### src/rtl/uart_pkg.sv
// Shared definitions for the status-link UART (receiver FSM states, status characters).
package uart_pkg;

  typedef enum logic [2:0] {
    IDLE,
    START,
    DATA,
    STOP,
    WAIT_HIGH
  } rx_state_t;

  localparam logic [7:0] CHAR_M = 8'h4D;
  localparam logic [7:0] CHAR_S = 8'h53;

  // Moving flag after a decoded byte: set by 'M', cleared by 'S', otherwise held.
  function automatic logic next_moving(input logic cur, input logic [7:0] b);
    if (b == CHAR_M) begin
      return 1'b1;
    end else if (b == CHAR_S) begin
      return 1'b0;
    end
    return cur;
  endfunction

endpackage

### src/rtl/sync_2ff.sv
// Two-flop synchroniser for a single asynchronous input bit.
module sync_2ff #(
  parameter logic RESET_VAL = 1'b1
) (
  input  logic clk,
  input  logic rst,
  input  logic d,
  output logic q
);

  logic meta;

  // Two back-to-back flops; both come out of reset at RESET_VAL.
  always_ff @(posedge clk or posedge rst) begin
    if (rst) begin
      meta <= RESET_VAL;
      q    <= RESET_VAL;
    end else begin
      meta <= d;
      q    <= meta;
    end
  end

endmodule

### src/rtl/uart_rx_status.sv
// 8N1 UART receiver for the status link: decodes 'M'/'S' into a moving flag and
// tracks link health with a watchdog on good frames.
module uart_rx_status
  import uart_pkg::*;
#(
  parameter int unsigned CLK_FREQ       = 100_000_000,
  parameter int unsigned BAUD           = 115200,
  parameter int unsigned TIMEOUT_CYCLES = 25_000_000
) (
  input  logic       clk,
  input  logic       rst,
  input  logic       rx,
  output logic [7:0] data,
  output logic       data_valid,
  output logic       frame_err,
  output logic       busy,
  output logic       moving,
  output logic       link_ok
);

  // Bit period in clocks; expected to be at least 4 so the half-bit point exists.
  localparam int unsigned DIV  = CLK_FREQ / BAUD;
  localparam int unsigned TO_W = $clog2(TIMEOUT_CYCLES);

  localparam logic [15:0]     HALF_LAST = 16'(DIV / 2 - 1);
  localparam logic [15:0]     BIT_LAST  = 16'(DIV - 1);
  localparam logic [TO_W-1:0] TO_LAST   = TO_W'(TIMEOUT_CYCLES - 1);

  logic            rxs;
  rx_state_t       state;
  logic [15:0]     div_cnt;
  logic [2:0]      bit_cnt;
  logic [7:0]      shift;
  logic [TO_W-1:0] to_cnt;
  logic [TO_W-1:0] to_next;

  sync_2ff #(
    .RESET_VAL(1'b1)
  ) u_sync (
    .clk(clk),
    .rst(rst),
    .d  (rx),
    .q  (rxs)
  );

  // Receive FSM with shift register, character decode and registered pulse outputs.
  always_ff @(posedge clk or posedge rst) begin
    if (rst) begin
      state      <= IDLE;
      div_cnt    <= '0;
      bit_cnt    <= '0;
      shift      <= '0;
      data       <= '0;
      data_valid <= 1'b0;
      frame_err  <= 1'b0;
      busy       <= 1'b0;
      moving     <= 1'b0;
    end else begin
      data_valid <= 1'b0;
      frame_err  <= 1'b0;
      case (state)
        IDLE: begin
          if (!rxs) begin
            state   <= START;
            div_cnt <= '0;
            bit_cnt <= '0;
            busy    <= 1'b1;
          end
        end
        START: begin
          if (div_cnt == HALF_LAST) begin
            div_cnt <= '0;
            bit_cnt <= '0;
            if (!rxs) begin
              state <= DATA;
            end else begin
              // Start bit did not hold to mid-bit: treat as a glitch.
              state <= IDLE;
              busy  <= 1'b0;
            end
          end else begin
            div_cnt <= div_cnt + 16'd1;
          end
        end
        DATA: begin
          if (div_cnt == BIT_LAST) begin
            div_cnt <= '0;
            shift   <= {rxs, shift[7:1]};
            if (bit_cnt == 3'd7) begin
              state   <= STOP;
              bit_cnt <= '0;
            end else begin
              bit_cnt <= bit_cnt + 3'd1;
            end
          end else begin
            div_cnt <= div_cnt + 16'd1;
          end
        end
        STOP: begin
          if (div_cnt == BIT_LAST) begin
            div_cnt <= '0;
            bit_cnt <= '0;
            if (rxs) begin
              state      <= IDLE;
              busy       <= 1'b0;
              data       <= shift;
              data_valid <= 1'b1;
              moving     <= next_moving(moving, shift);
            end else begin
              state     <= WAIT_HIGH;
              frame_err <= 1'b1;
            end
          end else begin
            div_cnt <= div_cnt + 16'd1;
          end
        end
        WAIT_HIGH: begin
          // A held-low (break) line must not look like a new start bit.
          if (rxs) begin
            state   <= IDLE;
            div_cnt <= '0;
            bit_cnt <= '0;
            busy    <= 1'b0;
          end
        end
        default: begin
          state   <= IDLE;
          div_cnt <= '0;
          bit_cnt <= '0;
          busy    <= 1'b0;
        end
      endcase
    end
  end

  // Saturating increment of the watchdog counter.
  always_comb begin
    to_next = (to_cnt == TO_LAST) ? to_cnt : to_cnt + TO_W'(1);
  end

  // Watchdog: a good frame restarts the count; link drops once it reaches the limit.
  always_ff @(posedge clk or posedge rst) begin
    if (rst) begin
      to_cnt  <= '0;
      link_ok <= 1'b0;
    end else if (data_valid) begin
      to_cnt  <= '0;
      link_ok <= 1'b1;
    end else begin
      to_cnt <= to_next;
      if (to_next == TO_LAST) begin
        link_ok <= 1'b0;
      end
    end
  end

endmodule
### config.mk
export PLATFORM = asap7
export DESIGN_NAME = uart_rx_status
export DESIGN_NICKNAME = d
export VERILOG_FILES = /design/src/rtl/uart_pkg.sv /design/src/rtl/sync_2ff.sv /design/src/rtl/uart_rx_status.sv
export SDC_FILE = /design/constraint.sdc
export NUM_CORES = 1
export LEC_CHECK = 0
export BUFFER_PORTS_ARGS = -buffer_cell BUFx2_ASAP7_75t_R
export CAP_MARGIN = 20
export CORE_MARGIN = 3
export CORE_UTILIZATION = 55
export CORNER = WC
export CTS_CLUSTER_DIAMETER = 25
export DETAILED_ROUTE_END_ITERATION = 16
export PLACE_DENSITY = 0.84
export SKIP_LAST_GASP = 1
export SLEW_MARGIN = 5
export SYNTH_ARGS = -nofsm -noshare
export SYNTH_HDL_FRONTEND = slang
export SYNTH_SLANG_ARGS = --single-unit
### constraint.sdc
# times in ps, capacitances in fF
create_clock -name clk -period 560 [get_ports clk]
set_input_delay 84 -clock clk [delete_from_list [all_inputs] [get_ports clk]]
set_output_delay 84 -clock clk [all_outputs]
set_load 1 [all_outputs]
==> metrics.txt, run 1 <==
area of the die 250.4 sq um; # fillers 430; DP Worst Slack 0.2444 ps; first-pass GRT wire length 1.542 mm; share of the synthesized area in the top cell type 50.00%; post-synthesis compound-gate area fraction 11.98%; Max Fanout on Critical Path 4; crit path DAT 655 ps; Mean Syn Cell Area 0.1529 sq um; M4 wire len 84 um; DRT iter0 DRCs 72; Layout area overhead 18.68%; Buffers on Ports 15; initial core utilization 57.46%; Clock Path Buffers 2; share of cells above drive strength 1 32.00%; core footprint 92.36 sq um; Synth Flop Type DFFASRHQNx1; CP max-delay cell DFFASRHQNx1; FF+latch count, synth 70; final hold vios 0; Setup crit end kind register; Crit Path Class reg2reg; Post-DP HPWL 688.7 um; Avg WL per Cell 1.714 um; Final Slew Violations 0; Finished Layout Cells 545; CP most frequent cell OR5x1; WL M2 315 um; Seq/Total Area, Yosys 50.00%; clock sink total 70; status finished, final reports clean; largest family of logic cells by synthesized area simple AND/OR/NAND/NOR gates; TritonCTS Buffers 9; H-tree level count 3; post-DR vias/cell 6.572; Syn Inst Count 347; setup violators final 0; Worst VDD drop 1.003 mV; highest clock rate 1.792 GHz; clock latency on the worst-skew pair 99 ps; largest net degree at the start of global routing 36; width of the die 15.82 um; count leader, synth DFFASRHQNx1; DRC 0; layout net count 473; sequence of cells on the critical path OR5x1 -> BUFx6f -> OR3x1 -> XOR2x2 -> OR5x1 -> OR5x1 -> OR4x1 -> AO21x2; DIE HEIGHT 15.82 um; Total Wirelength 934 um; io pins 16; R2R Setup Slk 2 ps; Worst-path clk slew 58 ps; min Tclk post-route 558.0 ps; final worst-path setup slack 2.000 ps; Max-Cap Viols 0; fin crit share 99.64%; Inst Count DP 522; Largest stage delay, worst path 103 ps; CTS root buffer BUFx2; post-synthesis adder-cell area fraction 0%; mapped cell area 53.07 sq um; Via Count 3582; global route total overflow 0; power density cells 2324 mW/mm^2; top post-synthesis cells by count 70 x DFFASRHQNx1, 33 x INVx1, 29 x NAND2x1, 25 x OA21x2, 21 x OR3x1; XOR/XNOR Fraction of Synth Area 6.429%; Required @ worst endpoint 657 ps; Tightest Hold Check Type in2async; # rows 35; Yosys warning total 1; Leak 712.8 nW; unrepaired setup endpoints after global routing true; top post-synthesis cells by area DFFASRHQNx1 50%, OA21x2 4.8%, NAND2x1 4.8%; Yosys top cell by area DFFASRHQNx1; Synth cell types 30; CTS tree done; Slew HR 50.16%; Final GP Congestion 0.5576; Simple-Gate Fraction of Synth Area 26.43%; Core Util, Final 68.19%; Layout Skew 10.20 ps; # diodes 0; post-route ant nets 0; vias in the first global route 3310; GR Util All Layers 4.618%; startpoint types register; M3 Wirelength 513 um; Slew @ Worst Pin 159.5 ps; ys async rst share 100.0%; 1st-pass router iterations 6
[registers in the layout (all words and copies together) (netlist names), 3 cells and up]
signal / flops
state: 3
data: 8
to_cnt: 25
shift: 8
bit_cnt: 3
div_cnt: 16
[layout by cell type, fill, tap and decap left out, types with 7 or more instances in the layout]
master	instances
DFFASRHQNx1	70
TIEHIx1	70
BUFx2	64
INVx1	32
NAND2x1	29
OA21x2	25
OR3x1	21
AND3x1	20
AND2x2	15
NOR2x1	15
OR5x1	13
OAI21x1	13
OR4x1	11
XOR2x2	11
OR2x2	9
AND4x1	7
AO21x1	7
AOI21x1	7
XNOR2x2	7
[per-layer routing]
layer	vias to the layer above	share of wire (%)	global-route usage, %
M7	-	0	0
M6	0	0	0
M5	0	2.2	1.378
M4	32	9.0	1.262
M3	200	55	9.962
M2	1993	34	9.668
M1	1357	-	-
[worst max-delay path: cells and delay by family (launching register included)]
family          cells  cell delay (ps)
compound gates      1               38
flops               1              103
simple gates        5              333
xor+xnor            1               47
buf+inv             1               37
[repair_timing]
item                       4_1_cts  5_1_grt
gates cloned                     0        1
hold buffers                     2        0
setup endpoints to repair        1        1
pin swaps                        1        5
hold endpoints to repair         1        0
gates resized for setup          2        0
setup buffers                    2        2
[logic make-up (layout without fill, tap and decap cells)]
logic type,Yosys count,count (layout)
AOI/OAI and AO/OA,58,58
xor gates and xnor gates,21,21
buffers and inverters,48,106
DFF,70,70
other,1,70
and+or+nand+nor,149,150
[final timing paths]
path / startpoint / to / depth (start not counted)
setup / recovery: to_cnt[3] / link_ok / 8
hold / removal: rst / to_cnt[17] / 2
setup reg to reg: to_cnt[3] / link_ok / 8
hold reg to reg: u_sync.meta / u_sync.q / 1
max in group asynchronous: rst / div_cnt[6] / 3
min in group clk: rx / u_sync.meta / 3
[metrics by stage]
step | total power, W | TNS [ps] | cell area, sq um | hold WS (ps)
6_report | 0.0001464 | 0 | 62.99 | 10.66
5_1_grt | 0.0001513 | -5.222 | 62.99 | 6.567
4_1_cts | 0.0001469 | 0 | 62.75 | 10.27
3_5_place_dp | 0.00007553 | 0 | 60.65 | 72.59
3_3_place_gp | 0.00007545 | 0 | 60.65 | 68.12
2_1_floorplan | 0.00007459 | -27.17 | 56.09 | 65.14
[cell type report]
| cell class | count | area [sq um] | area share, % |
|---|---|---|---|
| Tie cell | 70 | 3.062 | 4.861 |
| Clock buffer | 11 | 1.064 | 1.690 |
| Inverter | 33 | 1.473 | 2.338 |
| Tap cell | 70 | 2.041 | 3.241 |
| Timing Repair Buffer | 57 | 4.243 | 6.736 |
| Sequential cell | 70 | 26.54 | 42.13 |
| Multi-Input combinational cell | 229 | 23.90 | 37.94 |
| Clock inverter | 5 | 0.6707 | 1.065 |
[report_power, final]
part | internal [W] | switching [W] | total, W | leakage [nW]
Clock | 0.0000288 | 0.0000441 | 0.0000729 | 24.5
Combinational | 0.000000746 | 0.00000536 | 0.00000666 | 552
Sequential | 0.0000666 | 0.0000000880 | 0.0000669 | 136
Total | 0.0000961 | 0.0000495 | 0.000146 | 713
Note: power is estimated with default switching activity, not from simulation.
==> run 2, diff against run 1 <==
Settings changed: CELL_PAD_IN_SITES_DETAIL_PLACEMENT from default to 1, CELL_PAD_IN_SITES_GLOBAL_PLACEMENT from default to 2, CORE_ASPECT_RATIO from default to 0.5, CORE_UTILIZATION 55 to 43, PLACE_DENSITY 0.84 to 0.88.
Clock period 560 ps to 572 ps, I/O delays scaled along.
==> run 2 against run 1 <==
  * Via count is 3.4% lower
  * Hold slack better by 8.9 ps
  * First-iteration DRC count is 17% lower
  * Non-clock buffer count is 5 lower
  * Highest routed layer unchanged
  * Global-route usage is 0.64 points lower
  * Cell area is 1.9% lower
  * Setup slack better by 7.3 ps
  * Combinational power is 5.0% lower
  * Clock power is 5.2% lower
  * Register-to-register slack better by 7 ps
  * Critical path depth stayed put
==> metrics.txt, run 2 (synthesized netlist as in run 1, its figures left out) <==
first-pass GRT wire length 1.617 mm (+4.9%); final worst-path setup slack 9.296 ps (+7.297 ps); Buffers on Ports 15 (unchanged); net switching fraction of the power 29.58% (-4.3 points); Leak 701.7 nW (-1.6%); 1st-pass router iterations 4 (-2); vias in the first global route 3435 (+3.8%); largest registers to_cnt (25), div_cnt (16); max reg flops 25 (unchanged); Tot Pwr 0.0001413 W (-3.5%); Final GP Congestion 0.5519 (-1.0%); # fillers 835 (+94%); Largest stage delay, worst path 96 ps (-7 ps); Largest delay share family, worst path simple AND/OR/NAND/NOR gates; Tightest Hold Check Type in2reg; area of the die 300.8 sq um (+20%); CP max-delay cell DFFASRHQNx1; DP Worst Slack 14.42 ps (+14.17 ps); global route total overflow 0 (unchanged); unrepaired setup endpoints after global routing false; crit path buf inv count 2 (+1); layout net count 467 (-1.3%); Hold Path Origin rx; share of cells above drive strength 1 31.20% (-0.80 points); part of the power in registers 46.6% (+0.9 points); CTS root buffer BUFx4; Post-DP HPWL 733 um (+6.4%); core footprint 118.4 sq um (+28%); Core Util, Final 52.18% (-16 points); Max Fanout on Critical Path 7 (+3); Critical R2R Launch to_cnt[4]; Clock power frac 48.9% (-0.9 points); highest clock rate 1.777 GHz (-0.84%); Comb power frac 4.5% (about the same); initial core utilization 44.83% (-13 points); Avg WL per Cell 1.840 um (+7.3%); commonest non-fill, non-tap cells in the layout 70 x DFFASRHQNx1, 70 x TIEHIx1, 55 x BUFx2; Crit Path Class reg2reg; beginning of the critical path to_cnt[4]; Via Count 3460 (-3.4%); clock latency on the worst-skew pair 90 ps (-9 ps); Final Slew Violations 0 (unchanged); crit path DAT 648 ps (-7 ps); width of the die 21.71 um (+37%); power density cells 2287 mW/mm^2 (-1.6%); DIE HEIGHT 13.86 um (-12%); Layout area overhead 16.40%; largest net degree at the start of global routing 53 (+47%); final hold vios 0 (unchanged); post-DR vias/cell 6.603 (+0.47%); Setup crit end kind register; GR Util All Layers 3.978% (-0.64 points); Finished Layout Cells 524 (-3.9%); switching pwr 0.00004179 W (-16%); sequence of cells on the critical path OR5x1 -> BUFx2 -> BUFx2 -> OR4x2 -> AO21x1 -> OR5x1 -> OR4x1 -> AO21x2; Required @ worst endpoint 657 ps (about the same); DRC 0 (unchanged); fin crit share 98.37% (-1.3 points); CTS tree done; Worst-path clk slew 32 ps (-26 ps); # diodes 0 (unchanged); Slew @ Worst Pin 239.1 ps (+79.62 ps); Inst Count DP 508 (-2.7%); H-tree level count 3 (unchanged); setup violators final 0 (unchanged); startpoint types register; Largest Register to_cnt; post-route ant nets 0 (unchanged); clock sink total 70 (unchanged); io pins 16 (unchanged); min Tclk post-route 562.7 ps (+4.703 ps); Worst VDD drop 0.9121 mV (-9.1%); DRT iter0 DRCs 60 (-17%); Layout Skew 6.080 ps (-4.120 ps); Power Internal 0.00009878 W (+2.7%); TritonCTS Buffers 9 (unchanged); Max-Cap Viols 0 (unchanged); # rows 28 (-20%); Slew HR 25.28% (-25 points); Total Wirelength 964 um (+3.2%); Clock Path Buffers 2 (unchanged); status finished, final reports clean
## run 2: changes by cell type in the layout (fill, tap and decap cells not counted), sizes merged
cell,previous run,this run
INV,37,34
BUF,68,66
CKINVDC,1,0
OR3,22,21
## run 2: routing by layer
metal | track usage (%) | wire, um
M2 | 7.878 | 367
M3 | 9.030 | 537
M4 | 1.452 | 47
M5 | 0.7000 | 11
M6 | 0 | 0
M7 | 0 | 0
## run 2: metrics by stage
step | setup TNS [ps] | hold slack, ps | instance area [sq um]
5_1_grt | 0 | 13.15 | 61.78
3_3_place_gp | 0 | 68.97 | 60.23
6_report | 0 | 19.57 | 61.78
2_1_floorplan | -15.17 | 66.94 | 56.09
4_1_cts | 0 | 16.34 | 61.76
3_5_place_dp | 0 | 69.09 | 60.23
## run 2: final cells by class
class / instances / area (sq um) / area share, %
Timing Repair Buffer: 52 / 3.805 / 6.160
Tap cell: 56 / 1.633 / 2.643
Clock inverter: 1 / 0.07290 / 0.1180
Clock buffer: 14 / 1.385 / 2.242
Multi-Input combinational cell: 228 / 23.81 / 38.54
Sequential cell: 70 / 26.54 / 42.95
Inverter: 33 / 1.473 / 2.384
Tie cell: 70 / 3.062 / 4.956
## run 2: worst reg2reg max path, stage by stage, from the launching register on
cell         delay [ps]
DFFASRHQNx1          96
OR5x1                84
BUFx2                39
BUFx2                46
OR4x2                82
AO21x1               38
OR5x1                75
OR4x1                62
AO21x2               38
## run 2: final timing paths
path	endpoint	slack, ps	depth (start not counted)
max in group asynchronous	to_cnt[23]	369	3
hold reg to reg	u_sync.q	68	1
min in group asynchronous	frame_err	53	2
setup reg to reg	link_ok	9	8
hold / removal	u_sync.meta	20	2
setup / recovery	link_ok	9	8
## run 2: timing repair
item,4_1_cts,5_1_grt
hold buffers,1,0
setup buffers,0,0
setup endpoints to repair,0,1
resized for setup,0,1
hold endpoints to repair,1,0
## run 2: power by group through the flow
| stage | logic [W] | registers (W) | clock network, W |
|---|---|---|---|
| 4_1_cts | 0.00000623 | 0.0000659 | 0.0000702 |
| 2_1_floorplan | 0.00000524 | 0.0000678 | 0 |
| 5_1_grt | 0.00000689 | 0.0000658 | 0.0000733 |
| 6_report | 0.00000633 | 0.0000659 | 0.0000691 |
| 3_5_place_dp | 0.00000614 | 0.0000678 | 0 |
| 3_3_place_gp | 0.00000609 | 0.0000678 | 0 |
==> run 3, diff against run 2 <==
Settings changed: PLACE_DENSITY 0.88 to 0.89.
==> run 3 against run 2 <==
  * Sequential share of layout area is 0.19 points lower
  * Total power is 7.9% higher
  * Via count stayed put
  * Die area stayed put
  * Maximum frequency is 0.58% higher
  * Critical path depth stayed put
  * Sequential cell count stayed put
  * Global-route usage is 0.16 points higher
  * Setup slack better by 3.2 ps
  * Largest cell class unchanged
  * Largest power group unchanged
  * Highest routed layer unchanged
==> metrics.txt, run 3 (synthesized netlist as in run 1, its figures left out) <==
status finished, final reports clean; power density cells 2457 mW/mm^2 (+7.5%); commonest non-fill, non-tap cells in the layout 70 x DFFASRHQNx1, 70 x TIEHIx1, 48 x BUFx2; Largest delay share family, worst path simple AND/OR/NAND/NOR gates; DIE HEIGHT 13.86 um (unchanged); core footprint 118.4 sq um (unchanged); Total Wirelength 1.003 mm (+4.0%); unrepaired setup endpoints after global routing false; Crit Path Class reg2reg; DRC 0 (unchanged); largest registers to_cnt (25), div_cnt (16); fin crit share 97.81% (-0.57 points); CTS root buffer BUFx4; post-route ant nets 0 (unchanged); initial core utilization 44.83% (unchanged); final hold vios 0 (unchanged); # diodes 0 (unchanged); Tightest Hold Check Type in2reg; share of cells above drive strength 1 31.05% (-0.15 points); Clock Path Buffers 2 (unchanged); io pins 16 (unchanged); Core Util, Final 52.41% (+0.23 points); Leak 710.4 nW (+1.2%); post-DR vias/cell 6.616 (+0.19%); highest clock rate 1.787 GHz (+0.58%); Worst-path clk slew 34 ps (+2 ps); # rows 28 (unchanged); global route total overflow 0 (unchanged); Post-DP HPWL 767.1 um (+4.7%); width of the die 21.71 um (unchanged); layout net count 465 (-0.43%); area of the die 300.8 sq um (unchanged); min Tclk post-route 559.5 ps (-3.248 ps); CP max-delay cell DFFASRHQNx1; Slew HR 33.86% (+8.6 points); Max Fanout on Critical Path 9 (+2); setup violators final 0 (unchanged); sequence of cells on the critical path OR5x1 -> BUFx6f -> OR3x1 -> XOR2x2 -> OR5x1 -> OR5x1 -> OR4x1 -> AO21x2; Via Count 3460 (unchanged); Final Slew Violations 0 (unchanged); Layout area overhead 16.92%; H-tree level count 3 (unchanged); Buffers on Ports 15 (unchanged); Inst Count DP 505 (-0.59%); 1st-pass router iterations 3 (-1); CTS tree done; Worst VDD drop 0.8486 mV (-7.0%); Finished Layout Cells 523 (-0.19%); Slew @ Worst Pin 211.7 ps (-27.44 ps); first-pass GRT wire length 1.659 mm (+2.6%); Max-Cap Viols 0 (unchanged); Avg WL per Cell 1.918 um (+4.2%); Setup crit end kind register; CP most frequent cell OR5x1; Layout Skew 6.327 ps (+0.2463 ps); TritonCTS Buffers 9 (unchanged); GR Util All Layers 4.135% (+0.16 points); max reg flops 25 (unchanged); vias in the first global route 3441 (+0.17%); startpoint types register; Largest stage delay, worst path 97 ps (about the same); crit path DAT 647 ps (about the same); Final GP Congestion 0.5778 (+4.7%); largest net degree at the start of global routing 46 (-13%); DRT iter0 DRCs 56 (-6.7%); Total Neg Setup Slack 0 ps (unchanged); final worst-path setup slack 12.54 ps (+3.248 ps); Largest Register to_cnt; Required @ worst endpoint 660 ps (+3 ps); crit path buf inv count 1 (-1); clock sink total 70 (unchanged); clock latency on the worst-skew pair 94 ps (+4 ps); DP Worst Slack 11.23 ps (-3.185 ps)
-- run 3: worst paths after layout --
kind	start	end	slack [ps]	cells past startpoint
worst max-delay path	to_cnt[3]	link_ok	13	8
worst min-delay path	rx	u_sync.meta	15	2
worst max register to register	to_cnt[3]	link_ok	13	8
worst min register to register	u_sync.meta	u_sync.q	68	1
max in group asynchronous	rst	shift[3]	371	3
min in group asynchronous	rst	frame_err	40	2
-- run 3: cell type report --
class / count / area (sq um)
clock buffer: 12 / 1.473
clock inverter: 4 / 0.3353
fill: 784 / 56.34
inverter: 33 / 1.473
multi-input combinational: 228 / 23.81
sequential: 70 / 26.54
tap: 56 / 1.633
tie: 70 / 3.062
timing repair buffer: 50 / 3.732
-- run 3: stage by stage --
stage | instance area [sq um] | hold slack [ps] | power [W]
after floorplan | 56.09 | 66.94 | 0.00007304
after global placement | 60.03 | 68.86 | 0.00007387
after detailed placement | 60.03 | 69.03 | 0.00007394
after CTS | 61.91 | 12.55 | 0.0001541
after global routing | 62.05 | 6.530 | 0.0001584
final | 62.05 | 15.23 | 0.0001525
-- run 3: worst register-to-register path, stage by stage (launching register included) --
cell and delay [ps]:
DFFASRHQNx1 97, OR5x1 88, BUFx6f 41, OR3x1 56, XOR2x2 46, OR5x1 72, OR5x1 61, OR4x1 57
AO21x2 37
-- run 3: what timing repair did --
| item | 4_1_cts | 5_1_grt |
|---|---|---|
| setup buffers | 0 | 1 |
| hold buffers | 1 | 0 |
| setup endpoints to repair | 0 | 1 |
| resized for setup | 0 | 2 |
| endpoints found under the hold margin | 1 | 0 |
-- run 3: routing by layer --
layer / wire length, um / global-route usage [%] / vias up
M1: - / - / 1337
M2: 362 / 8.056 / 1976
M3: 567 / 9.336 / 124
M4: 58 / 1.616 / 23
M5: 14 / 0.8321 / 0
M6: 0 / 0 / 0
M7: 0 / 0 / -
-- run 3: where the power goes --
part           leakage, nW  switching, W  internal, W
clock network         31.0     0.0000406    0.0000397
registers              136  0.0000000972    0.0000656
logic                  543    0.00000525  0.000000594
total                  710     0.0000459     0.000106
